$ cat config.mk
export PLATFORM = ihp-sg13g2
export DESIGN_NAME = msdap_mc_alu_flat
export DESIGN_NICKNAME = d
export VERILOG_FILES = /design/src/rtl/msdap_pkg.sv /design/src/rtl/msdap_mc_alu_if.sv /design/src/rtl/msdap_addsub.sv /design/src/rtl/msdap_mc_alu.sv /design/src/flat_wrapper.sv
export SDC_FILE = /design/constraint.sdc
export NUM_CORES = 1
export LEC_CHECK = 0
export BUFFER_PORTS_ARGS = -buffer_cell sg13g2_buf_1
export CAP_MARGIN = 20
export CORE_MARGIN = 25
export CORE_UTILIZATION = 54
export DETAILED_ROUTE_END_ITERATION = 10
export GPL_TIMING_DRIVEN = 0
export PLACE_DENSITY_LB_ADDON = 0.12
export SYNTH_ARGS = -nofsm -noshare
export SYNTH_HDL_FRONTEND = slang
export SYNTH_SLANG_ARGS = --single-unit
$ cat constraint.sdc
create_clock -name clk -period 2.94 [get_ports clk]
set_input_delay 0.588 -clock clk [delete_from_list [all_inputs] [get_ports clk]]
set_output_delay 0.588 -clock clk [all_outputs]
set_load 0.005 [all_outputs]
$ cat src/rtl/msdap_pkg.sv
// Shared types, coefficient-field positions and helpers for the MSDAP POT ALU family.
package msdap_pkg;

  typedef enum logic [1:0] {
    IDLE = 2'd0,
    RUN  = 2'd1,
    OUT  = 2'd2
  } alu_state_e;

  localparam int DEF_DATA_W   = 16;
  localparam int DEF_GUARD_W  = 8;
  localparam int DEF_ACC_W    = 40;
  localparam int DEF_DLY_W    = 8;
  localparam int DEF_RJ_W     = 8;
  localparam int DEF_NUM_RJ   = 16;
  localparam int DEF_NUM_COEF = 512;
  localparam int DEF_NUM_CH   = 2;

  // Coefficient word layout: {sign, delay[DLY_W-1:0]}
  localparam int SIGN_BIT = DEF_DLY_W;
  localparam int DLY_LSB  = 0;
  localparam int ASR_MAX_W = 64;

  function automatic int idx_w(input int n);
    return (n > 1) ? $clog2(n) : 1;
  endfunction

  // Arithmetic shift right by one of the low w bits of a, whatever lies above bit w-1.
  function automatic logic [ASR_MAX_W-1:0] asr1(input logic [ASR_MAX_W-1:0] a, input int w);
    logic [ASR_MAX_W-1:0] r;
    r        = a >> 1;
    r[w-1]   = a[w-1];
    return r;
  endfunction

endpackage

$ cat src/rtl/msdap_mc_alu_if.sv
// Start / memory-read / result bus of the multi-channel POT ALU.
interface msdap_mc_alu_if import msdap_pkg::*; #(
    parameter int DATA_W   = 16,
    parameter int GUARD_W  = 8,
    parameter int DLY_W    = 8,
    parameter int RJ_W     = 8,
    parameter int NUM_RJ   = 16,
    parameter int NUM_COEF = 512,
    parameter int NUM_CH   = 2
) ();
    localparam int ACC_W = 2*DATA_W + GUARD_W;
    localparam int CH_W  = idx_w(NUM_CH);
    localparam int RJI_W = idx_w(NUM_RJ);
    localparam int CI_W  = idx_w(NUM_COEF);

    logic                    flush;
    logic                    start;
    logic                    start_ready;
    logic [DLY_W-1:0]        sample_ptr;
    logic [CH_W+RJI_W-1:0]   rj_addr;
    logic [RJ_W-1:0]         rj_data;
    logic [CH_W+CI_W-1:0]    coeff_addr;
    logic [DLY_W:0]          coeff_data;
    logic [CH_W+DLY_W-1:0]   data_addr;
    logic [DATA_W-1:0]       data;
    logic                    out_valid;
    logic                    out_ready;
    logic [CH_W-1:0]         out_ch;
    logic [ACC_W-1:0]        result;
    logic                    coef_ovf;

    modport slave (
        input  flush, start, sample_ptr, rj_data, coeff_data, data, out_ready,
        output start_ready, rj_addr, coeff_addr, data_addr, out_valid, out_ch, result, coef_ovf
    );

    modport master (
        output flush, start, sample_ptr, rj_data, coeff_data, data, out_ready,
        input  start_ready, rj_addr, coeff_addr, data_addr, out_valid, out_ch, result, coef_ovf
    );
endinterface

$ cat src/rtl/msdap_addsub.sv
// Combinational add/subtract of a sign-extended narrow operand into a wider accumulator field.
module msdap_addsub #(
    parameter int A_W = 24,
    parameter int B_W = 16
) (
    input  logic signed [A_W-1:0] a_i,
    input  logic signed [B_W-1:0] b_i,
    input  logic                  sub_i,
    output logic signed [A_W-1:0] y_o
);
    logic signed [A_W-1:0] b_ext;

    assign b_ext = A_W'(b_i);
    assign y_o   = sub_i ? (a_i - b_ext) : (a_i + b_ext);
endmodule

$ cat src/rtl/msdap_mc_alu.sv
// Multi-channel sum-of-powers-of-two ALU: one coefficient step per cycle, one result per channel.
module msdap_mc_alu import msdap_pkg::*; #(
    parameter int DATA_W   = 16,
    parameter int GUARD_W  = 8,
    parameter int ACC_W    = 40,
    parameter int DLY_W    = 8,
    parameter int RJ_W     = 8,
    parameter int NUM_RJ   = 16,
    parameter int NUM_COEF = 512,
    parameter int NUM_CH   = 2
) (
    input  logic            clk,
    input  logic            clear_n,
    msdap_mc_alu_if.slave   bus
);
    localparam int UP_W   = DATA_W + GUARD_W;
    localparam int CH_W   = idx_w(NUM_CH);
    localparam int RJI_W  = idx_w(NUM_RJ);
    localparam int CI_W   = idx_w(NUM_COEF);
    localparam int FILL_W = DLY_W + 1;

    if (ACC_W != 2*DATA_W + GUARD_W) begin : g_bad_acc_w
        $error("ACC_W must equal 2*DATA_W+GUARD_W");
    end

    alu_state_e               state_q, state_d;
    logic [CH_W-1:0]          ch_q, ch_d;
    logic [RJI_W-1:0]         rj_idx_q, rj_idx_d;
    logic [CI_W-1:0]          coef_idx_q, coef_idx_d;
    logic [RJ_W-1:0]          u_cnt_q, u_cnt_d;
    logic signed [ACC_W-1:0]  acc_q, acc_d;
    logic [DLY_W-1:0]         ptr_q, ptr_d;
    logic [FILL_W-1:0]        n_q, n_d, fill_q, fill_d;
    logic                     wrap_q, wrap_d, ovf_q, ovf_d;
    logic signed [ACC_W-1:0]  result_q, result_d;
    logic [CH_W-1:0]          out_ch_q, out_ch_d;
    logic                     coef_ovf_q, coef_ovf_d;

    logic [DLY_W-1:0]         k;
    logic                     sub;
    logic                     pad;
    logic signed [DATA_W-1:0] opnd;
    logic signed [UP_W-1:0]   upper_sum;
    logic signed [ACC_W-1:0]  acc_step, acc_shift_in, acc_shift;
    logic                     grp_empty, grp_last, last_rj, running;
    logic [FILL_W-1:0]        fill_sel;
    logic [DLY_W-1:0]         rd_ofs;

    assign k    = bus.coeff_data[DLY_W-1:0];
    assign sub  = bus.coeff_data[DLY_W];
    // Samples older than the number received so far read as zero.
    assign pad  = {1'b0, k} > n_q;
    assign opnd = pad ? '0 : bus.data;

    msdap_addsub #(.A_W(UP_W), .B_W(DATA_W)) u_addsub (
        .a_i   (acc_q[ACC_W-1:DATA_W]),
        .b_i   (opnd),
        .sub_i (sub),
        .y_o   (upper_sum)
    );

    assign acc_step     = {upper_sum, acc_q[DATA_W-1:0]};
    assign grp_empty    = (bus.rj_data == '0);
    assign grp_last     = grp_empty || ((u_cnt_q + RJ_W'(1)) == bus.rj_data);
    assign last_rj      = (rj_idx_q == RJI_W'(NUM_RJ-1));
    assign acc_shift_in = grp_empty ? acc_q : acc_step;
    assign acc_shift    = ACC_W'(asr1(ASR_MAX_W'(acc_shift_in), ACC_W));
    assign fill_sel     = bus.flush ? '0 : fill_q;

    always_comb begin
        state_d    = state_q;
        ch_d       = ch_q;
        rj_idx_d   = rj_idx_q;
        coef_idx_d = coef_idx_q;
        u_cnt_d    = u_cnt_q;
        acc_d      = acc_q;
        ptr_d      = ptr_q;
        n_d        = n_q;
        fill_d     = fill_q;
        wrap_d     = wrap_q;
        ovf_d      = ovf_q;
        result_d   = result_q;
        out_ch_d   = out_ch_q;
        coef_ovf_d = coef_ovf_q;

        case (state_q)
            IDLE: begin
                fill_d = fill_sel;
                if (bus.start) begin
                    ptr_d      = bus.sample_ptr;
                    n_d        = fill_sel;
                    fill_d     = (fill_sel == FILL_W'(1 << DLY_W)) ? fill_sel : fill_sel + FILL_W'(1);
                    ch_d       = '0;
                    rj_idx_d   = '0;
                    coef_idx_d = '0;
                    u_cnt_d    = '0;
                    acc_d      = '0;
                    wrap_d     = 1'b0;
                    ovf_d      = 1'b0;
                    state_d    = RUN;
                end
            end
            RUN: begin
                if (!grp_empty) begin
                    coef_idx_d = coef_idx_q + CI_W'(1);
                    if (coef_idx_q == '1) wrap_d = 1'b1;
                    // Consuming a slot after the index wrapped means Rj overran the table.
                    if (wrap_q) ovf_d = 1'b1;
                end
                if (grp_last) begin
                    acc_d    = acc_shift;
                    rj_idx_d = rj_idx_q + RJI_W'(1);
                    u_cnt_d  = '0;
                    if (last_rj) begin
                        result_d   = acc_shift;
                        out_ch_d   = ch_q;
                        coef_ovf_d = ovf_d;
                        state_d    = OUT;
                    end
                end else begin
                    acc_d   = acc_step;
                    u_cnt_d = u_cnt_q + RJ_W'(1);
                end
            end
            OUT: begin
                if (bus.out_ready) begin
                    rj_idx_d   = '0;
                    coef_idx_d = '0;
                    u_cnt_d    = '0;
                    acc_d      = '0;
                    wrap_d     = 1'b0;
                    ovf_d      = 1'b0;
                    if (ch_q == CH_W'(NUM_CH-1)) begin
                        ch_d    = '0;
                        state_d = IDLE;
                    end else begin
                        ch_d    = ch_q + CH_W'(1);
                        state_d = RUN;
                    end
                end
            end
            default: state_d = IDLE;
        endcase
    end

    always_ff @(posedge clk or negedge clear_n) begin
        if (!clear_n) begin
            state_q    <= IDLE;
            ch_q       <= '0;
            rj_idx_q   <= '0;
            coef_idx_q <= '0;
            u_cnt_q    <= '0;
            acc_q      <= '0;
            ptr_q      <= '0;
            n_q        <= '0;
            fill_q     <= '0;
            wrap_q     <= 1'b0;
            ovf_q      <= 1'b0;
            result_q   <= '0;
            out_ch_q   <= '0;
            coef_ovf_q <= 1'b0;
        end else begin
            state_q    <= state_d;
            ch_q       <= ch_d;
            rj_idx_q   <= rj_idx_d;
            coef_idx_q <= coef_idx_d;
            u_cnt_q    <= u_cnt_d;
            acc_q      <= acc_d;
            ptr_q      <= ptr_d;
            n_q        <= n_d;
            fill_q     <= fill_d;
            wrap_q     <= wrap_d;
            ovf_q      <= ovf_d;
            result_q   <= result_d;
            out_ch_q   <= out_ch_d;
            coef_ovf_q <= coef_ovf_d;
        end
    end

    assign running         = (state_q == RUN);
    assign rd_ofs          = ptr_q - k;
    assign bus.rj_addr     = running ? {ch_q, rj_idx_q}   : '0;
    assign bus.coeff_addr  = running ? {ch_q, coef_idx_q} : '0;
    assign bus.data_addr   = running ? {ch_q, rd_ofs}     : '0;
    assign bus.start_ready = (state_q == IDLE);
    assign bus.out_valid   = (state_q == OUT);
    assign bus.result      = result_q;
    assign bus.out_ch      = out_ch_q;
    assign bus.coef_ovf    = coef_ovf_q;
endmodule

$ cat src/flat_wrapper.sv
// flat-port wrapper written by rule: the top's interface ports become plain ports
module msdap_mc_alu_flat import msdap_pkg::*;
#(
    parameter int DATA_W   = 16,
    parameter int GUARD_W  = 8,
    parameter int ACC_W    = 40,
    parameter int DLY_W    = 8,
    parameter int RJ_W     = 8,
    parameter int NUM_RJ   = 16,
    parameter int NUM_COEF = 512,
    parameter int NUM_CH   = 2
)
  (clk, clear_n, bus_flush, bus_start, bus_sample_ptr, bus_rj_data, bus_coeff_data, bus_data, bus_out_ready, bus_start_ready, bus_rj_addr, bus_coeff_addr, bus_data_addr, bus_out_valid, bus_out_ch, bus_result, bus_coef_ovf);
  msdap_mc_alu_if #(.DATA_W(DATA_W), .GUARD_W(GUARD_W), .DLY_W(DLY_W), .RJ_W(RJ_W), .NUM_RJ(NUM_RJ), .NUM_COEF(NUM_COEF), .NUM_CH(NUM_CH)) bus_i ();
  input  logic clk;
  input  logic clear_n;
  input wire logic [$bits(bus_i.flush)-1:0] bus_flush;
  input wire logic [$bits(bus_i.start)-1:0] bus_start;
  input wire logic [$bits(bus_i.sample_ptr)-1:0] bus_sample_ptr;
  input wire logic [$bits(bus_i.rj_data)-1:0] bus_rj_data;
  input wire logic [$bits(bus_i.coeff_data)-1:0] bus_coeff_data;
  input wire logic [$bits(bus_i.data)-1:0] bus_data;
  input wire logic [$bits(bus_i.out_ready)-1:0] bus_out_ready;
  output wire logic [$bits(bus_i.start_ready)-1:0] bus_start_ready;
  output wire logic [$bits(bus_i.rj_addr)-1:0] bus_rj_addr;
  output wire logic [$bits(bus_i.coeff_addr)-1:0] bus_coeff_addr;
  output wire logic [$bits(bus_i.data_addr)-1:0] bus_data_addr;
  output wire logic [$bits(bus_i.out_valid)-1:0] bus_out_valid;
  output wire logic [$bits(bus_i.out_ch)-1:0] bus_out_ch;
  output wire logic [$bits(bus_i.result)-1:0] bus_result;
  output wire logic [$bits(bus_i.coef_ovf)-1:0] bus_coef_ovf;
  assign bus_i.flush = bus_flush;
  assign bus_i.start = bus_start;
  assign bus_i.sample_ptr = bus_sample_ptr;
  assign bus_i.rj_data = bus_rj_data;
  assign bus_i.coeff_data = bus_coeff_data;
  assign bus_i.data = bus_data;
  assign bus_i.out_ready = bus_out_ready;
  assign bus_start_ready = bus_i.start_ready;
  assign bus_rj_addr = bus_i.rj_addr;
  assign bus_coeff_addr = bus_i.coeff_addr;
  assign bus_data_addr = bus_i.data_addr;
  assign bus_out_valid = bus_i.out_valid;
  assign bus_out_ch = bus_i.out_ch;
  assign bus_result = bus_i.result;
  assign bus_coef_ovf = bus_i.coef_ovf;
  msdap_mc_alu #(.DATA_W(DATA_W), .GUARD_W(GUARD_W), .ACC_W(ACC_W), .DLY_W(DLY_W), .RJ_W(RJ_W), .NUM_RJ(NUM_RJ), .NUM_COEF(NUM_COEF), .NUM_CH(NUM_CH)) u_core (.clk(clk), .clear_n(clear_n), .bus(bus_i));
endmodule
$ cat ihp-sg13g2_excerpts/config.mk
# Excerpt of ihp-sg13g2/config.mk
# The design's config.mk overrides what is set with ?=.
export DONT_USE_CELLS += \
sg13g2_lgcp_1 \
sg13g2_sighold \
sg13g2_slgcp_1 \
sg13g2_dfrbp_2
export IO_PLACER_V ?= Metal2
export IO_PLACER_H ?= Metal3
export MIN_ROUTING_LAYER    ?= Metal2
export MAX_ROUTING_LAYER    ?= Metal5
$ cat ihp-sg13g2_excerpts/tech.lef
# Excerpt of ihp-sg13g2/lef/sg13g2_tech.lef
LAYER Metal2
  TYPE ROUTING ;
  DIRECTION VERTICAL ;
  PITCH 0.48 ;
  WIDTH 0.20 ;
END Metal2
LAYER Metal3
  TYPE ROUTING ;
  DIRECTION HORIZONTAL ;
  PITCH 0.42 ;
  WIDTH 0.20 ;
END Metal3
LAYER Metal4
  TYPE ROUTING ;
  DIRECTION VERTICAL ;
  PITCH 0.48 ;
  WIDTH 0.20 ;
END Metal4
LAYER Metal5
  TYPE ROUTING ;
  DIRECTION HORIZONTAL ;
  PITCH 0.42 ;
  WIDTH 0.20 ;
END Metal5
# Excerpt of ihp-sg13g2/lef/sg13g2_stdcell.lef
SITE CoreSite
  CLASS CORE ;
  SIZE 0.48 BY 3.78 ;
END CoreSite
$ cat ihp-sg13g2_excerpts/setRC.tcl
# Excerpt of ihp-sg13g2/setRC.tcl
# Resistance in kohm and capacitance in pF, per um of wire. Final timing uses extracted values instead.
set_layer_rc -layer Metal2 -resistance 2.53519E-03 -capacitance 1.69121E-04
set_layer_rc -layer Metal3 -resistance 1.54329E-03 -capacitance 1.82832E-04
set_layer_rc -layer Metal4 -resistance 6.31424E-04 -capacitance 1.66454E-04
set_layer_rc -layer Metal5 -resistance 6.84051E-04 -capacitance 8.57431E-05
set_wire_rc -signal -resistance 2.07259E-03 -capacitance 1.73072E-04
set_wire_rc -clock -resistance 2.48603E-03 -capacitance 1.44812E-04
$ cat ihp-sg13g2_excerpts/cells.lib
/* An excerpt, not the whole library; the values are those that the flow read. Cells: for some kinds
   of gate, the type with the most instances after synthesis of run 1. Some cells of the worst setup
   path after layout of run 1 are included. Delay tables are given for some arcs of that path.
   Everything else is left out. */
/* ihp-sg13g2/lib/sg13g2_stdcell_typ_1p20V_25C.lib */
library (sg13g2_stdcell_typ_1p20V_25C) {
  delay_model : table_lookup;
  capacitive_load_unit (1,pf);
  leakage_power_unit : "1pW";
  time_unit : "1ns";
  voltage_unit : "1V";
  input_threshold_pct_fall : 50;
  input_threshold_pct_rise : 50;
  nom_temperature : 25;
  nom_voltage : 1.2;
  output_threshold_pct_fall : 50;
  output_threshold_pct_rise : 50;
  slew_lower_threshold_pct_fall : 20;
  slew_lower_threshold_pct_rise : 20;
  slew_upper_threshold_pct_fall : 80;
  slew_upper_threshold_pct_rise : 80;
  operating_conditions (sg13g2_stdcell_typ_1p20V_25C) {
    process : 1;
    temperature : 25;
    voltage : 1.2;
  }
  lu_table_template (TIMING_DELAY_7x7ds1) {
    variable_1 : input_net_transition;
    variable_2 : total_output_net_capacitance;
  }
  cell (sg13g2_buf_1) {
    area : 7.2576;
    cell_leakage_power : 110.317;
    pin (X) {
      direction : "output";
      function : "A";
      max_capacitance : 0.3;
    }
    pin (A) {
      direction : "input";
      capacitance : 0.00226339;
      rise_capacitance : 0.00229273;
      fall_capacitance : 0.00223405;
    }
  }
  cell (sg13g2_buf_16) {
    area : 45.36;
    pin (X) {
      direction : "output";
      function : "A";
      max_capacitance : 4.8;
      timing () {
        related_pin : "A";
        timing_sense : positive_unate;
        timing_type : combinational;
        cell_fall (TIMING_DELAY_7x7ds1) {
          index_1 ("0.0186, 0.0966, 0.174, 0.3294, 0.6408, 1.263, 2.5074");
          index_2 ("0.001, 0.3744, 0.624, 1.0368, 1.728, 2.88, 4.8");
          values ( \
            "0.0631229, 0.12956, 0.165312, 0.223308, 0.320019, 0.480939, 0.749005", \
            "0.100157, 0.167888, 0.203552, 0.261638, 0.358405, 0.519348, 0.78702", \
            "0.124746, 0.194519, 0.230303, 0.288416, 0.385101, 0.546034, 0.813954", \
            "0.160312, 0.234926, 0.270804, 0.328902, 0.425571, 0.586231, 0.854067", \
            "0.208986, 0.292811, 0.329244, 0.386726, 0.482565, 0.643289, 0.910704", \
            "0.26891, 0.367907, 0.406347, 0.464199, 0.560185, 0.719694, 0.985989", \
            "0.346639, 0.465055, 0.50836, 0.569306, 0.66554, 0.826143, 1.0922" \
          );
        }
      }
    }
    pin (A) {
      direction : "input";
      capacitance : 0.0170499;
      rise_capacitance : 0.0173358;
      fall_capacitance : 0.016764;
    }
  }
  cell (sg13g2_dfrbpq_1) {
    area : 48.9888;
    cell_leakage_power : 510.516;
    pin (Q) {
      direction : "output";
      function : "IQ";
      max_capacitance : 0.3;
    }
    pin (CLK) {
      direction : "input";
      capacitance : 0.00276968;
      rise_capacitance : 0.00296935;
      fall_capacitance : 0.00253673;
    }
    pin (D) {
      direction : "input";
      capacitance : 0.00141962;
      rise_capacitance : 0.00140953;
      fall_capacitance : 0.00142972;
    }
    pin (RESET_B) {
      direction : "input";
      capacitance : 0.00508666;
      rise_capacitance : 0.00509659;
      fall_capacitance : 0.00507838;
    }
    ff (IQ,IQN) {
      clear : "RESET_B'";
      clocked_on : "CLK";
      next_state : "D";
    }
  }
  cell (sg13g2_nand2_1) {
    area : 7.2576;
    cell_leakage_power : 81.2456;
    pin (Y) {
      direction : "output";
      function : "!(A*B)";
      max_capacitance : 0.3;
    }
    pin (A) {
      direction : "input";
      capacitance : 0.00288593;
      rise_capacitance : 0.00292764;
      fall_capacitance : 0.00284422;
    }
    pin (B) {
      direction : "input";
      capacitance : 0.00297812;
      rise_capacitance : 0.00309603;
      fall_capacitance : 0.0028602;
    }
  }
  cell (sg13g2_nor2_1) {
    area : 7.2576;
    cell_leakage_power : 82.9235;
    pin (Y) {
      direction : "output";
      function : "!(A+B)";
      max_capacitance : 0.3;
    }
    pin (A) {
      direction : "input";
      capacitance : 0.00304068;
      rise_capacitance : 0.00301218;
      fall_capacitance : 0.00306918;
    }
    pin (B) {
      direction : "input";
      capacitance : 0.00291906;
      rise_capacitance : 0.00299277;
      fall_capacitance : 0.00284534;
    }
  }
  cell (sg13g2_o21ai_1) {
    area : 9.072;
    cell_leakage_power : 126.64;
    pin (Y) {
      direction : "output";
      function : "!((A1+A2)*B1)";
      max_capacitance : 0.3;
    }
    pin (A1) {
      direction : "input";
      capacitance : 0.00337155;
      rise_capacitance : 0.00346418;
      fall_capacitance : 0.00327892;
    }
    pin (A2) {
      direction : "input";
      capacitance : 0.0033406;
      rise_capacitance : 0.00352754;
      fall_capacitance : 0.00315366;
    }
    pin (B1) {
      direction : "input";
      capacitance : 0.00320963;
      rise_capacitance : 0.00329962;
      fall_capacitance : 0.00311964;
    }
  }
  cell (sg13g2_or4_1) {
    area : 14.5152;
    pin (X) {
      direction : "output";
      function : "(A+B+C+D)";
      max_capacitance : 0.3;
      timing () {
        related_pin : "C";
        timing_sense : positive_unate;
        timing_type : combinational;
        cell_fall (TIMING_DELAY_7x7ds1) {
          index_1 ("0.0186, 0.0966, 0.174, 0.3294, 0.6408, 1.263, 2.5074");
          index_2 ("0.001, 0.0234, 0.039, 0.0648, 0.108, 0.18, 0.3");
          values ( \
            "0.166238, 0.252877, 0.294672, 0.356589, 0.454799, 0.615515, 0.882243", \
            "0.191865, 0.279143, 0.320768, 0.382448, 0.481033, 0.642073, 0.908289", \
            "0.213231, 0.301363, 0.343039, 0.405562, 0.50387, 0.664672, 0.931329", \
            "0.247228, 0.338341, 0.380683, 0.443769, 0.542969, 0.704174, 0.971078", \
            "0.297217, 0.393971, 0.437515, 0.501449, 0.600507, 0.762731, 1.03029", \
            "0.365647, 0.474943, 0.520786, 0.586176, 0.686071, 0.84759, 1.11574", \
            "0.463388, 0.592386, 0.643482, 0.712625, 0.816076, 0.978397, 1.24595" \
          );
        }
      }
    }
    pin (A) {
      direction : "input";
      capacitance : 0.00258785;
      rise_capacitance : 0.00260102;
      fall_capacitance : 0.00257468;
    }
    pin (B) {
      direction : "input";
      capacitance : 0.00249715;
      rise_capacitance : 0.00253225;
      fall_capacitance : 0.00246206;
    }
    pin (C) {
      direction : "input";
      capacitance : 0.00246439;
      rise_capacitance : 0.00251537;
      fall_capacitance : 0.00241342;
    }
    pin (D) {
      direction : "input";
      capacitance : 0.00238229;
      rise_capacitance : 0.00248657;
      fall_capacitance : 0.00227801;
    }
  }
}
Word level (Yosys, flattened, before mapping)
Cells that the tools add are included.
{ "word_totals": {"register_bits": 133, "inputBits": 46, "out_inout_bits": 68, "wordCells": 91} }
{ "op_classes": {"add_sub_neg": 8, "magnitude_cmp": 1, "eq_ne": 12, "mux": 42, "reduce_logical": 13} }
{ "ops": {"columns": ["operator", "count"], "rows": [
  ["two-way mux 40 bit", 4],
  ["case mux 40 bit (3 select lines)", 1],
  ["two-way mux 9 bit", 7],
  ["case mux 9 bit (3 select lines)", 1],
  ["adder 24 x 16 -> 24 bit", 1],
  ["two-way mux 24 bit", 1],
  ["two-way mux 8 bit", 3],
  ["case mux 8 bit (3 select lines)", 1],
  ["subtractor 24 x 16 -> 24 bit", 1],
  ["adder 9 x 1 -> 9 bit, second input constant", 2],
  ["equality test 9 bit, second input constant", 2],
  ["two-way mux 16 bit", 1],
  ["two-way mux 4 bit", 3],
  ["case mux 4 bit (3 select lines)", 1],
  ["AND reduction 4 bit", 3],
  ["two-way mux 10 bit", 1],
  ["greater-than comparator 8 x 9 -> 1 bit", 1],
  ["two-way mux 1 bit", 9],
  ["AND reduction 3 bit", 3],
  ["adder 8 x 1 -> 8 bit, second input constant", 1],
  ["equality test 8 bit", 1],
  ["logical NOT 8 bit", 1],
  ["two-way mux 2 bit", 4],
  ["!= test 2 bit, second input constant", 4],
  ["17 further kinds", 19]
]} }

Depth between registers and ports, before layout
Gate-level depths: netlist of run 1.
{ "logic_depth": {"ltp_word": 7, "depth_mapped": 20, "ltp_nobuf": 13} }

Cells and area by module
From an unflattened synthesis of run 1, not the netlist that was laid out.
{ "unflattened": {"hier_cells": 990, "area_unflattened_um2": 15664.1} }
{ "modules_own_cells": {"columns": ["module", "instances", "cells_each", "area_per_inst_um2", "seq_area_each_um2"], "rows": [
  ["msdap_mc_alu", 1, 735, 12891.9, 6466.5],
  ["msdap_addsub", 1, 255, 2772.2, 0.0]
]} }

Least setup slack after synthesis of run 1
No wires, ideal clock.
{ "synth_path": {"path_kind": "input to register", "startpoint": "in bus_data[1]", "endpoint": "reg u_core.result_q[31] (netlist: u_core.bus.result[31])", "setup_time_ns": 0.127, "arrival_time_ns": 2.810, "t_required_ns": 2.813, "setup_slack_ns": 0.003, "path_stages": 19, "path_buffers": 6, "path_cell_list": "buf_16 -> or3_1 -> a221oi_1 -> and2_1 -> buf_8 -> nor3_2 -> a221oi_1 -> a21oi_2 -> or4_1 -> buf_4 -> a221oi_1 -> buf_4 -> o21ai_1 -> buf_4 -> buf_16 -> a22oi_1 -> nand3_1 -> xnor2_1 -> o21ai_1"} }
{ "synth_between": {"elab_chain_cells": 4, "word_cells_on_any_way": 5, "cone_classes": "2 x add/sub; 3 x mux"} }
{ "synth_lines": {"columns": ["item", "line_no", "text"], "rows": [
  ["start, declared", "flat_wrapper.sv:22", "input wire logic [$bits(bus_i.data)-1:0] bus_data;"],
  ["two-way mux 16 bit *", "msdap_mc_alu.sv:53", "assign opnd = pad ? '0 : bus.data;"],
  ["adder 24 x 16 -> 24 bit / subtractor 24 x 16 -> 24 bit (equally long branches)", "msdap_addsub.sv:14", "assign y_o = sub_i ? (a_i - b_ext) : (a_i + b_ext);"],
  ["two-way mux 24 bit *", "msdap_addsub.sv:14", null],
  ["two-way mux 40 bit *", "msdap_mc_alu.sv:66", "assign acc_shift_in = grp_empty ? acc_q : acc_step;"],
  ["end signal, assigned", "msdap_mc_alu.sv:174", "result_q <= result_d;"],
  ["end, declared", "msdap_mc_alu.sv:35", "logic signed [ACC_W-1:0] result_q, result_d;"]
]} }
Mark *: on every way between the ends. The rest lies on a longest branch, timed or not.
A chain may end at the register's enable or synchronous reset.

Worst setup path in the final report of run 1
{ "layout_path": {"startpoint": "in bus_data[0]", "endpoint": "reg u_core.acc_q[30]"} }
{ "layout_between": {"elab_chain_cells": 6, "word_cells_on_any_way": 7, "cone_classes": "2 x add/sub; 5 x mux"} }
{ "layout_lines": {"columns": ["item", "line_no", "text"], "rows": [
  ["two-way mux 16 bit *", "msdap_mc_alu.sv:53", null],
  ["adder 24 x 16 -> 24 bit / subtractor 24 x 16 -> 24 bit (equally long branches)", "msdap_addsub.sv:14", null],
  ["two-way mux 24 bit *", "msdap_addsub.sv:14", null],
  ["two-way mux 40 bit", "msdap_mc_alu.sv:66", null],
  ["two-way mux 40 bit *", "msdap_mc_alu.sv:110", "if (grp_last) begin"],
  ["case mux 40 bit (3 select lines) *", "msdap_mc_alu.sv:86", "case (state_q)"],
  ["end signal, assigned", "msdap_mc_alu.sv:153", "acc_q <= '0;"],
  ["end signal, assigned", "msdap_mc_alu.sv:168", "acc_q <= acc_d;"],
  ["end, declared", "msdap_mc_alu.sv:31", "logic signed [ACC_W-1:0] acc_q, acc_d;"]
]} }
Mark *: on every way between the ends. The rest lies on a longest branch, timed or not. The select of a mux whose other input is x is not followed.

Use of the excerpt's cells after synthesis of run 1
{ "synth_cells_by_type": {"columns": ["lib_cell", "count", "area_um2"], "rows": [
  ["o21ai_1", 136, 1233.8],
  ["dfrbpq_1", 132, 6466.5],
  ["nand2_1", 132, 958.0],
  ["nor2_1", 95, 689.5],
  ["buf_1", 78, 566.1],
  ["or4_1", 11, 159.7],
  ["buf_16", 4, 181.4],
  ["other types (31)", 579, 6478.1],
  ["total", 1167, 16733.0]
]} }

Worst setup path after layout of run 1, arc by arc
Loads are pin plus wire capacitance. Wire resistance can move a delay away from a plain table lookup.
{ "layout_launch": {"path_kind": "input to register", "input_arrival_ns": 0.5880} }
{ "layout_path_arcs": {"columns": ["lib_cell", "arc", "edge_in_out", "wire_delay_in_ns", "input_slew_ns", "load_pF", "arc_delay_ns", "out_arrival_ns"], "rows": [
  ["buf_16", "A -> X", "rise -> rise", 0.0004, 0.0008, 0.0221, 0.0515, 0.6399],
  ["buf_16", "A -> X", "rise -> rise", 0.0003, 0.0186, 0.0345, 0.0624, 0.7026],
  ["nor2_2", "B -> Y", "rise -> fall", 0.0007, 0.0222, 0.0169, 0.0409, 0.7443],
  ["o21ai_1", "A2 -> Y", "fall -> rise", 0.0003, 0.0363, 0.0129, 0.1497, 0.8943],
  ["buf_2", "A -> X", "rise -> rise", 0.0001, 0.1574, 0.0105, 0.1274, 1.0218],
  ["buf_1", "A -> X", "rise -> rise", 0.0002, 0.0379, 0.0078, 0.0778, 1.0998],
  ["a21oi_2", "A1 -> Y", "rise -> fall", 0.0001, 0.0409, 0.0098, 0.0634, 1.1633],
  ["or4_1", "C -> X", "fall -> fall", 0.0001, 0.0538, 0.0135, 0.2262, 1.3896],
  ["a221oi_1", "B2 -> Y", "fall -> rise", 0.0002, 0.0754, 0.0084, 0.1951, 1.5849],
  ["buf_1", "A -> X", "rise -> rise", 0.0000, 0.1753, 0.0102, 0.1316, 1.7165],
  ["a21oi_2", "A2 -> Y", "rise -> fall", 0.0002, 0.0541, 0.0074, 0.0677, 1.7844],
  ["buf_2", "A -> X", "fall -> fall", 0.0001, 0.0582, 0.0069, 0.0874, 1.8719],
  ["or3_2", "C -> X", "fall -> fall", 0.0000, 0.0250, 0.0106, 0.1686, 2.0405],
  ["a221oi_1", "B2 -> Y", "fall -> rise", 0.0002, 0.0514, 0.0074, 0.1762, 2.2169],
  ["buf_4", "A -> X", "rise -> rise", 0.0001, 0.1569, 0.0136, 0.1462, 2.3633],
  ["o21ai_1", "A2 -> Y", "rise -> fall", 0.0002, 0.0369, 0.0078, 0.0740, 2.4375],
  ["buf_4", "A -> X", "fall -> fall", 0.0001, 0.0763, 0.0265, 0.1078, 2.5454],
  ["buf_16", "A -> X", "fall -> fall", 0.0005, 0.0354, 0.0300, 0.0762, 2.6221],
  ["buf_16", "A -> X", "fall -> fall", 0.0005, 0.0220, 0.0247, 0.0689, 2.6916],
  ["buf_16", "A -> X", "fall -> fall", 0.0004, 0.0206, 0.0306, 0.0693, 2.7612],
  ["xnor2_1", "B -> Y", "fall -> rise", 0.0004, 0.0216, 0.0082, 0.0912, 2.8528],
  ["nand2_1", "B -> Y", "rise -> fall", 0.0001, 0.1086, 0.0069, 0.0905, 2.9434],
  ["xnor2_1", "B -> Y", "fall -> fall", 0.0000, 0.0863, 0.0220, 0.1872, 3.1306],
  ["o21ai_1", "A2 -> Y", "fall -> rise", 0.0002, 0.1462, 0.0044, 0.1272, 3.2580]
]} }
{ "layout_path_end": {"arrival_time_ns": 3.2580, "t_required_ns": 3.1651, "setup_slack_ns": -0.0929} }

==> results of run 1 <==
-- layer usage --
layer   global-route usage (%)  share of wire [%]
Metal5                   0.143               0.40
Metal4                   0.659                5.9
Metal3                    17.3                 44
Metal2                    26.7                 49
-- per-stage QoR --
stage	utilization [%]	setup WS, ns	total power, mW	instance area, sq um
floorplan	-	0.00294	4.29	16700
detailed placement	59.3	-0.926	4.77	18100
CTS	66.1	-0.0401	7.14	20100
global placement	57.5	-1.12	4.71	17500
global route	67.3	-0.255	7.61	20500
finish	67.3	-0.0929	7.29	20500
-- critical path, cell delays in order --
cell and delay (ns):
buf_16 0.05, buf_16 0.06, nor2_2 0.04, o21ai_1 0.15
buf_2 0.13, buf_1 0.08, a21oi_2 0.06, or4_1 0.23
a221oi_1 0.20, buf_1 0.13, a21oi_2 0.07, buf_2 0.09
or3_2 0.17, a221oi_1 0.18, buf_4 0.15, o21ai_1 0.07
buf_4 0.11, buf_16 0.08, buf_16 0.07, buf_16 0.07
xnor2_1 0.09, nand2_1 0.09, xnor2_1 0.19, o21ai_1 0.13
-- cell families after synthesis --
family	count (synthesis)
AND/OR/NAND/NOR	484
AO/OA/AOI/OAI	278
buffers and inverters	161
flip-flops	132
XOR/XNOR	75
multiplexers	37
-- worst max-delay path by stage --
stage | from | to | slack, ns | cells past startpoint
2_1_floorplan | bus_data[1] | u_core.bus.result[31]$_DFFE_PN0P_ | 0.003 | 19
3_3_place_gp | clear_n | u_core.bus.result[17]$_DFFE_PN0P_ | -1.12 | 1
3_5_place_dp | bus_data[0] | u_core.bus.result[30]$_DFFE_PN0P_ | -0.93 | 22
4_1_cts | bus_data[0] | u_core.acc_q[17]$_DFFE_PN0P_ | -0.04 | 41
5_1_grt | bus_data[0] | u_core.acc_q[30]$_DFFE_PN0P_ | -0.25 | 24
6_report | bus_data[0] | u_core.acc_q[30]$_DFFE_PN0P_ | -0.09 | 24
-- final cells by class --
type	count	area [sq um]
multi-input cells	874	9010
clock buffers	49	1500
repair buffers	270	2180
plain buffers	100	1040
flip-flops and latches	132	6470
fillers	1551	9950
inverters	54	294
clock inverters	4	21.8
-- synth_stat cells, types with 11 or more instances --
cell type,number,area (sq um)
or3_1,15,191
xnor2_1,55,798
or4_1,11,160
nor2b_1,12,109
nor4_1,20,218
a22oi_1,31,336
a221oi_1,22,319
inv_1,54,294
nor3_1,39,354
a21o_1,28,356
nor2_1,95,689
and2_1,39,354
or2_1,11,99.8
mux2_1,37,671
buf_1,78,566
nand2_1,132,958
buf_4,19,276
a21oi_1,57,517
xor2_1,20,290
nand2b_1,20,181
nand3_1,38,345
nand4_1,21,229
o21ai_1,136,1230
dfrbpq_1,132,6470
-- flip-flops by register name, summed over array words and instances (netlist names) --
| name | flops |
|---|---|
| u_core.bus.out_ch | 1 |
| u_core.ptr_q | 8 |
| u_core.u_cnt_q | 8 |
| u_core.ch_q | 1 |
| u_core.acc_q | 39 |
| u_core.coef_idx_q | 9 |
| u_core.bus.coef_ovf | 1 |
| u_core.fill_q | 9 |
| u_core.bus.result | 39 |
| u_core.wrap_q | 1 |
| u_core.state_q | 2 |
| u_core.rj_idx_q | 4 |
| u_core.ovf_q | 1 |
| u_core.n_q | 9 |
-- repair_timing --
action	4_1_cts	5_1_grt
endpoints found under the setup margin	52	63
resized for setup	28	43
setup buffers	66	42
pin swaps	21	46
-- layout by cell type, fill, tap and decap left out, types with 17 or more instances in the layout --
| master | instances |
|---|---|
| buf_8 | 37 |
| nand4_1 | 21 |
| o21ai_1 | 136 |
| buf_4 | 22 |
| a21o_1 | 27 |
| xor2_1 | 20 |
| inv_1 | 58 |
| buf_1 | 313 |
| nand2_1 | 126 |
| nor4_1 | 17 |
| mux2_1 | 37 |
| buf_16 | 23 |
| nor3_1 | 34 |
| a21oi_1 | 53 |
| a22oi_1 | 31 |
| xnor2_1 | 55 |
| nand2b_1 | 19 |
| dfrbpq_1 | 132 |
| a221oi_1 | 22 |
| nand3_1 | 38 |
| buf_2 | 24 |
| nor2_1 | 93 |
| and2_1 | 39 |
-- report_power, final --
part / internal (mW) / switching (mW) / total [mW]
combinational: 0.896 / 1.16 / 2.06
clock: 1.61 / 0.675 / 2.29
sequential: 2.82 / 0.117 / 2.94
total: 5.33 / 1.95 / 7.29
==> reports/metrics.cfg, run 1 <==
[min_path]
hold-path-endpoint=u_core.bus.result[24]$_DFFE_PN0P_
min_from=u_core.bus.result[24]$_DFFE_PN0P_
holdPathStages=2
hold_class=register to register

[logic_synthesis]
syn_nets=1213
synthSimpleGateAreaFrac_pct=25.7
ys_types=38
synth_area_sq_um=16700
synth_compound_area_share_pct=16.9
synth_seq_cells=132
ys_seq_area_share_pct=38.6
synth_warnings=1
syn-instance-count=1167
syn_area_per_cell_sq_um=14.3
synth_comb_area_leader=simple AND/OR/NAND/NOR gates
synthMuxAreaShare_pct=4.01
synth_xor_area_share_pct=6.51
synth-main-ff-cell=dfrbpq_1

[drt]
drt_pre_antenna_iters=5
wl_metal4_microns=2510
vias=9653
wl_metal2_microns=20800
drc=0
drtIter0Drc=744
wl_per_cell_microns=28.5
vias_per_cell=6.51
drt-total-wl_microns=42300
ant_nets=0
wl_metal3_microns=18800

[sta]
relSlewSlack_pct=81.1
setup_viol=14
fanout_violations=1
worst_pin_slew_ns=0.474
tns_ns=-0.764
fin_ws_ns=-0.0929
fin_worst_skew_ns=0.0149
fin_hold_ws_ns=0.278
hold_viol=0
fin_crit_ns=3.03
final.period_utilization_pct=103
fmax_mhz=330
drv_slew=0
grt_setup_unrepaired=true

[clocking]
clk_latency_ns=0.37
cts_inserted_buffers=49
cts.sinks=132
hold_buffers=0
clkTransAtPathRegs_ns=0.02
cts_tree=done
cts_root_buf=buf_8
htreeDepth=5
clock_path_buffers=3

[worst_setup_path]
end_kind=register
required_ns=3.17
arrival_ns=3.26
rr_endpoint=u_core.acc_q[30]$_DFFE_PN0P_
r2r_start=u_core.acc_q[16]$_DFFE_PN0P_
reg2reg_depth=21
worst-setup-path-type=input pin to register
crit_fanout=7
r2r_slack_ns=0.03
startpoint_type=input pin

[status]
violations=fanout limit, setup timing
outcome=finished, violations left

[floorplanning]
start_util_pct=54.9
num_rows=46
nWellTaps=0
die_x_microns=226
num_io_pins=114
dieArea_sq_um=51100
core_area_sq_um=30500
die_h_microns=226

[final_layout]
drive_above_1_share_pct=9.64
num_antenna_cells=0
syn2layout_area_growth_pct=22.6
instances_no_fill=1483
nNetsFinal=1527

[grt]
grt.overflow.total=0
grt_max_degree=17
grt.total_usage_pct=10.9
grt_antenna_before_repair=0
grt_pass1_wl_microns=65100
grt_pass1_vias=9385

[power_and_ir_drop]
leakagePower_nw=750
p_per_area_nw_per_um2=355
vdd_drop_max_mv=5.71

[placed_design]
place_inst=1351
gp_congestion=0.531
post-dp-hpwl_microns=31500
io_buffers=106

[flow_run]
drv_cap=0

No activity file was read; power rests on OpenSTA's default activity.
==> inputs of run 2 (changes only) <==
Settings changed: CORE_ASPECT_RATIO from default to 1.5, REMOVE_ABC_BUFFERS from default to 1, SETUP_SLACK_MARGIN from default to 0.4.
==> run 2 against run 1 <==
- the run still ends with fanout limit, setup timing unresolved
- critical path depth increased by 14
- via count grew 2.5%
- cell area grew 0.94%
- routed wire length increased by 0.24%
- combinational power down 9%
- cell count up 0.81%
- worst setup slack worse by 0.15 ns
- die area up 0.71%
- clock skew increased by 0.0031 ns
- register-to-register slack gained 0.14 ns
- non-clock buffer count grew 12
- flip-flop and latch count is the same
==> reports/metrics.cfg, run 2 (synthesis results as in run 1) <==
[grt]
grt_max_degree=17  ; unchanged
metal4_usage_pct=1.10  ; +0.44 points
grt.overflow.total=0  ; unchanged
use_metal3_pct=14.9  ; -2.4 points
grt_util_metal2_pct=28.4  ; +1.7 points
grt_antenna_before_repair=0  ; unchanged
grt_most_used_layer=Metal2
grt.total_usage_pct=10.7  ; -0.21 points
grt_pass1_wl_microns=63800  ; -2.0%
grt_pass1_vias=9326  ; -0.63%

[drt]
drtIter0Drc=890  ; +20%
drt_pre_antenna_iters=5  ; unchanged
drc=0  ; unchanged
vias=9899  ; +2.5%
drt-total-wl_microns=42400  ; +0.24%
wl_per_cell_microns=28.4  ; -0.57%
ant_nets=0  ; unchanged
vias_per_cell=6.62  ; +1.7%

[power_and_ir_drop]
leakagePower_nw=742  ; -1.0%
p_per_area_nw_per_um2=351  ; -1.1%
p_switching_mw=1.97  ; +0.75%
pwr-share-seq_pct=42.3  ; +2.0 points
vdd_drop_max_mv=6.48  ; +14%
clkPwrFrac_pct=31.8  ; +0.4 points
comb_power_share_pct=25.9  ; -2.3 points
sw_frac_of_total_pct=27.0  ; +0.24 points
power.internal_mw=5.31  ; -0.49%

[floorplanning]
dieArea_sq_um=51500  ; +0.71%
num_io_pins=114  ; unchanged
num_rows=56  ; +22%
core_area_sq_um=30300  ; -0.61%
die_h_microns=266  ; +18%
nWellTaps=0  ; unchanged
start_util_pct=55.3  ; +0.34 points
die_x_microns=194  ; -14%

[placed_design]
place_inst=1278  ; -5.4%
gp_congestion=0.517  ; -2.5%
io_buffers=113  ; +6.6%
placed_area_sq_um=17200  ; -4.7%
post-dp-hpwl_microns=28500  ; -9.5%

[sta]
fmax_mhz=314  ; -4.7%
fin_hold_ws_ns=0.278  ; +0.000105 ns
fin_ws_ns=-0.242  ; -0.149 ns
drv_slew=0  ; unchanged
grt_setup_unrepaired=true
fanout_violations=1  ; unchanged
fin_worst_skew_ns=0.0180  ; +0.00309 ns
setup_viol=10  ; -4
fin_crit_ns=3.18  ; +0.149 ns
hold_viol=0  ; unchanged
relSlewSlack_pct=79.8  ; -1.3 points
final.period_utilization_pct=108  ; +5.1 points
worst_pin_slew_ns=0.506  ; +0.0323 ns

[clocking]
cts_root_buf=buf_8
htreeDepth=5  ; unchanged
cts_inserted_buffers=49  ; unchanged
cts_tree=done
clock_path_buffers=3  ; unchanged
clkTransAtPathRegs_ns=0.03  ; about the same
cts.sinks=132  ; unchanged
hold_buffers=0  ; unchanged
clk_latency_ns=0.37  ; about the same

[final_layout]
fin_util_pct=68.4  ; +1.0 points
final_common_cell=buf_1
syn2layout_area_growth_pct=23.7
drive_above_1_share_pct=12.8  ; +3.1 points
design_area_sq_um=20700  ; +0.94%
final_cell_mix=buf_1, o21ai_1, dfrbpq_1, nand2_1, nor2_1
nNetsFinal=1539  ; +0.79%
instances_no_fill=1495  ; +0.81%
num_antenna_cells=0  ; unchanged

[worst_setup_path]
end_kind=register
crit_fanout=4  ; -3
critical-path-max-stage-delay_ns=0.13  ; -0.10 ns
arrival_ns=3.43  ; +0.17 ns
required_ns=3.18  ; about the same
worst-setup-path-type=input pin to register
startpoint_type=input pin
cp_slowest_cell=xor2_1
crit_top_cell=buf_1

[min_path]
hold_class=register to register

[flow_run]
drv_cap=0  ; unchanged

[status]
violations=fanout limit, setup timing
outcome=finished, violations left

==> run 2: final cells by class <==
class | instances | area (sq um)
clock buffers | 49 | 1500
clock inverters | 4 | 21.8
fillers | 1489 | 9570
inverters | 54 | 294
multi-input cells | 874 | 9110
flip-flops and latches | 132 | 6470
repair buffers | 382 | 3310
==> run 2: power by group through the flow <==
stage,logic (mW),registers (mW),clock network (mW)
after detailed placement,1.49,3.07,0
after floorplan,1.07,3.04,0
final,1.88,3.07,2.32
after global routing,2.07,3.11,2.41
after global placement,1.36,3.14,0
after CTS,1.70,3.06,2.32
==> run 2: metrics by stage <==
step / total power, mW / setup slack, ns / TNS (ns)
floorplan: 4.11 / -0.244 / -3.68
global placement: 4.50 / -1.31 / -231.93
detailed placement: 4.56 / -1.02 / -24.38
CTS: 7.08 / 0.195 / 0
global route: 7.58 / -0.400 / -3.35
finish: 7.27 / -0.242 / -0.743
==> run 2: path summary, 6_finish.rpt <==
path / startpoint / cells after the start / slack, ns / end
setup / recovery: bus_coeff_data[8] / 38 / -0.24 / u_core.acc_q[17]$_DFFE_PN0P_
hold / removal: u_core.bus.result[17]$_DFFE_PN0P_ / 2 / 0.28 / u_core.bus.result[17]$_DFFE_PN0P_
setup reg to reg: u_core.acc_q[16]$_DFFE_PN0P_ / 20 / 0.17 / u_core.acc_q[36]$_DFFE_PN0P_
hold reg to reg: u_core.bus.result[17]$_DFFE_PN0P_ / 2 / 0.28 / u_core.bus.result[17]$_DFFE_PN0P_
max in group asynchronous: clear_n / 5 / 1.58 / u_core.bus.result[15]$_DFFE_PN0P_
min in group asynchronous: clear_n / 2 / 0.71 / u_core.state_q[0]$_DFFE_PN0P_
==> run 2: metal layers <==
layer	wire, microns	up-vias
Metal3	16800	545
Metal5	50	-
Metal4	4030	4
Metal1	-	4797
Metal2	21500	4553
==> run 2: timing repair <==
item | in CTS | in global routing
setup endpoints to repair | 71 | 85
hold endpoints to repair | 0 | 0
gates cloned | 0 | 0
gates resized for setup | 74 | 74
setup buffers | 138 | 26
pin swaps | 67 | 48
==> run 2: critical path: cells and delay by family <==
family	cells	cell delay [ns]
xor gates and xnor gates	2	0.25
buffers and inverters	30	2.12
and+or+nand+nor	3	0.18
AOI/OAI and AO/OA	3	0.26
==> inputs of run 3 (changes only) <==
Settings changed: SYNTH_HIERARCHICAL from default to 1, TNS_END_PERCENT from default to 50.
==> run 3 against run 2 <==
- the flow still finishes with violations (fanout limit, setup timing)
- clock power about the same
- clock skew up 0.0056 ns
- die area down 5.0%
- first-iteration DRC count down 35%
- cell count down 15%
- largest cell class unchanged
- routed wire length down 19%
==> reports/metrics.cfg, run 3 <==
[sta]
fmax_mhz=287  ; -8.7%
fin_hold_ws_ns=0.291  ; +0.0132 ns
final.period_utilization_pct=119  ; +10 points
fin_ws_ns=-0.544  ; -0.302 ns
relSlewSlack_pct=86.4  ; +6.6 points
grt_setup_unrepaired=true
fin_crit_ns=3.48  ; +0.302 ns
hold_viol=0  ; unchanged
fin_worst_skew_ns=0.0236  ; +0.00558 ns
drv_slew=0  ; unchanged
fanout_violations=1  ; unchanged
worst_pin_slew_ns=0.340  ; -0.167 ns
setup_viol=35  ; +25

[placed_design]
post-dp-hpwl_microns=25000  ; -12%
gp_congestion=0.539  ; +4.1%
io_buffers=113  ; unchanged
placed_area_sq_um=16300  ; -5.1%
place_inst=1140  ; -11%
pre_cts_slack_ns=-1.57  ; -0.551 ns

[power_and_ir_drop]
p_per_area_nw_per_um2=530  ; +51%
vdd_drop_max_mv=12.7  ; +96%
leakagePower_nw=700  ; -5.7%

[final_layout]
num_antenna_cells=0  ; unchanged
instances_no_fill=1269  ; -15%
syn2layout_area_growth_pct=20.0
design_area_sq_um=18800  ; -9.3%
final_common_cell=buf_1
final_cell_mix=buf_1, dfrbpq_1, o21ai_1, nand2_1, mux2_1
drive_above_1_share_pct=10.5  ; -2.3 points
nNetsFinal=1313  ; -15%

[drt]
drt_pre_antenna_iters=4  ; -1
drtIter0Drc=577  ; -35%
wl_per_cell_microns=27.2  ; -4.2%
ant_nets=0  ; unchanged
vias=8129  ; -18%
drt-total-wl_microns=34500  ; -19%
drc=0  ; unchanged
vias_per_cell=6.41  ; -3.3%

[floorplanning]
dieArea_sq_um=48900  ; -5.0%
num_io_pins=114  ; unchanged
num_rows=54  ; -3.6%
core_area_sq_um=28200  ; -6.8%
die_x_microns=189  ; -2.4%
nWellTaps=0  ; unchanged
die_h_microns=259  ; -2.6%
start_util_pct=55.5  ; +0.25 points

[clocking]
cts_tree=done
htreeDepth=5  ; unchanged
clk_latency_ns=0.38  ; about the same
clkTransAtPathRegs_ns=0.03  ; about the same
cts.sinks=132  ; unchanged
clock_path_buffers=3  ; unchanged
cts_root_buf=buf_8
cts_inserted_buffers=49  ; unchanged

[grt]
grt_pass1_wl_microns=53600  ; -16%
grt.overflow.total=0  ; unchanged
grt_pass1_vias=7972  ; -15%
grt_antenna_before_repair=0  ; unchanged
grt_max_degree=17  ; unchanged
grt.total_usage_pct=9.43  ; -1.3 points

[worst_setup_path]
arrival_ns=3.72  ; +0.29 ns
reg2reg_depth=27  ; +35%
required_ns=3.18  ; about the same
r2r_start=u_core/n_q[1]$_DFFE_PN0P_
crit_fanout=8  ; +4
rr_endpoint=u_core/acc_q[32]$_DFFE_PN0P_
startpoint_type=input pin
r2r_slack_ns=-0.43  ; -0.60 ns
end_kind=register
worst-setup-path-type=input pin to register

[logic_synthesis]
synth_area_leaders=dfrbpq_1, mux2_1, o21ai_1, xnor2_1, nand2_1
syn_area_per_cell_sq_um=15.8  ; +10%
syn-instance-count=990  ; -15%
yosysTopAreaCell=dfrbpq_1
synth_top_area_share_pct=41.3  ; +2.6 points
ys_top_cells_by_count=dfrbpq_1, o21ai_1, nand2_1
synth-main-ff-cell=dfrbpq_1
yosysMostFrequentCell=dfrbpq_1
ys_seq_area_share_pct=41.3  ; +2.6 points
synth_warnings=5  ; +4
synth_seq_cells=132  ; unchanged
ys_types=41  ; +7.9%
synth_area_sq_um=15700  ; -6.4%

[min_path]
holdPathStages=2  ; unchanged
hold_class=register to register
min_from=u_core/n_q[2]$_DFFE_PN0P_
hold-path-endpoint=u_core/n_q[2]$_DFFE_PN0P_

[flow_run]
drv_cap=0  ; unchanged

[status]
outcome=finished, violations left
violations=fanout limit, setup timing

-- run 3: changes by cell type after synthesis, moves of 17 or more --
cell	previous run	this run
a21oi_1	57	38
buf_1	78	36
mux2_1	37	78
nand2_1	132	87
nor2_1	95	48
nor3_1	39	22
o21ai_1	136	115
-- run 3: routing by layer --
metal / GRT usage (%) / up-vias / routed length, microns
Metal1: - / 4104 / -
Metal2: 24.9 / 3812 / 18500
Metal3: 14.0 / 213 / 14700
Metal4: 0.166 / 0 / 1300
Metal5: 0 / - / 0
-- run 3: through the flow --
| step | TNS, ns | utilization, % | power [mW] |
|---|---|---|---|
| final | -12.46 | 66.6 | 9.95 |
| after global routing | -20.22 | 66.6 | 10.5 |
| after CTS | -9.33 | 65.8 | 9.73 |
| after detailed placement | -50.48 | 57.9 | 6.93 |
| after global placement | -213.19 | 55.2 | 6.83 |
| after floorplan | -13.75 | - | 6.05 |
-- run 3: repair_timing --
| item | CTS | global route |
|---|---|---|
| hold endpoints to repair | 0 | 0 |
| gates resized for setup | 49 | 23 |
| pin swaps | 45 | 35 |
| setup buffers | 57 | 19 |
| hold buffers | 0 | 0 |
| endpoints found under the setup margin | 57 | 67 |
-- run 3: layout make-up --
class	instances	area [sq um]
Fill cell	1474	9430
Multi-Input combinational cell	736	8170
Sequential cell	132	6470
Timing Repair Buffer	293	2330
Clock buffer	49	1500
Inverter	55	303
Clock inverter	4	21.8
-- run 3: critical path, cell delays in order --
cell and delay, ns:
buf_16 0.05, nor2b_2 0.10, a21oi_2 0.06, o21ai_1 0.10
a221oi_1 0.09, o21ai_1 0.16, a21oi_2 0.14, buf_8 0.11
buf_16 0.07, and2_2 0.10, nor4_2 0.16, buf_4 0.16
buf_8 0.08, nand4_1 0.10, nand4_1 0.08, buf_2 0.11
o21ai_1 0.08, o21ai_1 0.13, a22oi_1 0.15, a221oi_1 0.20
and3_2 0.19, nor2_2 0.09, buf_2 0.10, a22oi_1 0.10
xnor2_1 0.12, mux2_1 0.13, nand2_1 0.07, o21ai_1 0.10
-- run 3: worst max-delay path by stage --
stage                                 start                      endpoint  slack [ns]  cells after the start
after floorplan           bus_coeff_data[0]  u_core/acc_q[35]$_DFFE_PN0P_       -0.64                     21
after global placement    bus_coeff_data[1]  u_core/acc_q[35]$_DFFE_PN0P_       -1.63                     22
after detailed placement  bus_coeff_data[1]  u_core/acc_q[38]$_DFFE_PN0P_       -1.57                     25
after CTS                 bus_coeff_data[0]  u_core/acc_q[32]$_DFFE_PN0P_       -0.45                     26
after global routing      bus_coeff_data[0]  u_core/acc_q[30]$_DFFE_PN0P_       -0.77                     31
final                     bus_coeff_data[0]  u_core/acc_q[32]$_DFFE_PN0P_       -0.54                     28
-- run 3: report_power, final --
| part | internal, mW | switching [mW] |
|---|---|---|
| registers | 3.20 | 0.344 |
| logic | 2.02 | 2.08 |
| clock network | 1.62 | 0.685 |
-- run 3: logic make-up (layout without fill, tap and decap cells) --
group,after synthesis,after routing,share of synthesized area [%]
AOI/OAI and AO/OA,223,223,14.3
xor gates and xnor gates,73,73,6.76
buffers and inverters,122,401,7.68
DFF,132,132,41.3
muxes,82,82,9.54
and+or+nand+nor,358,358,20.4
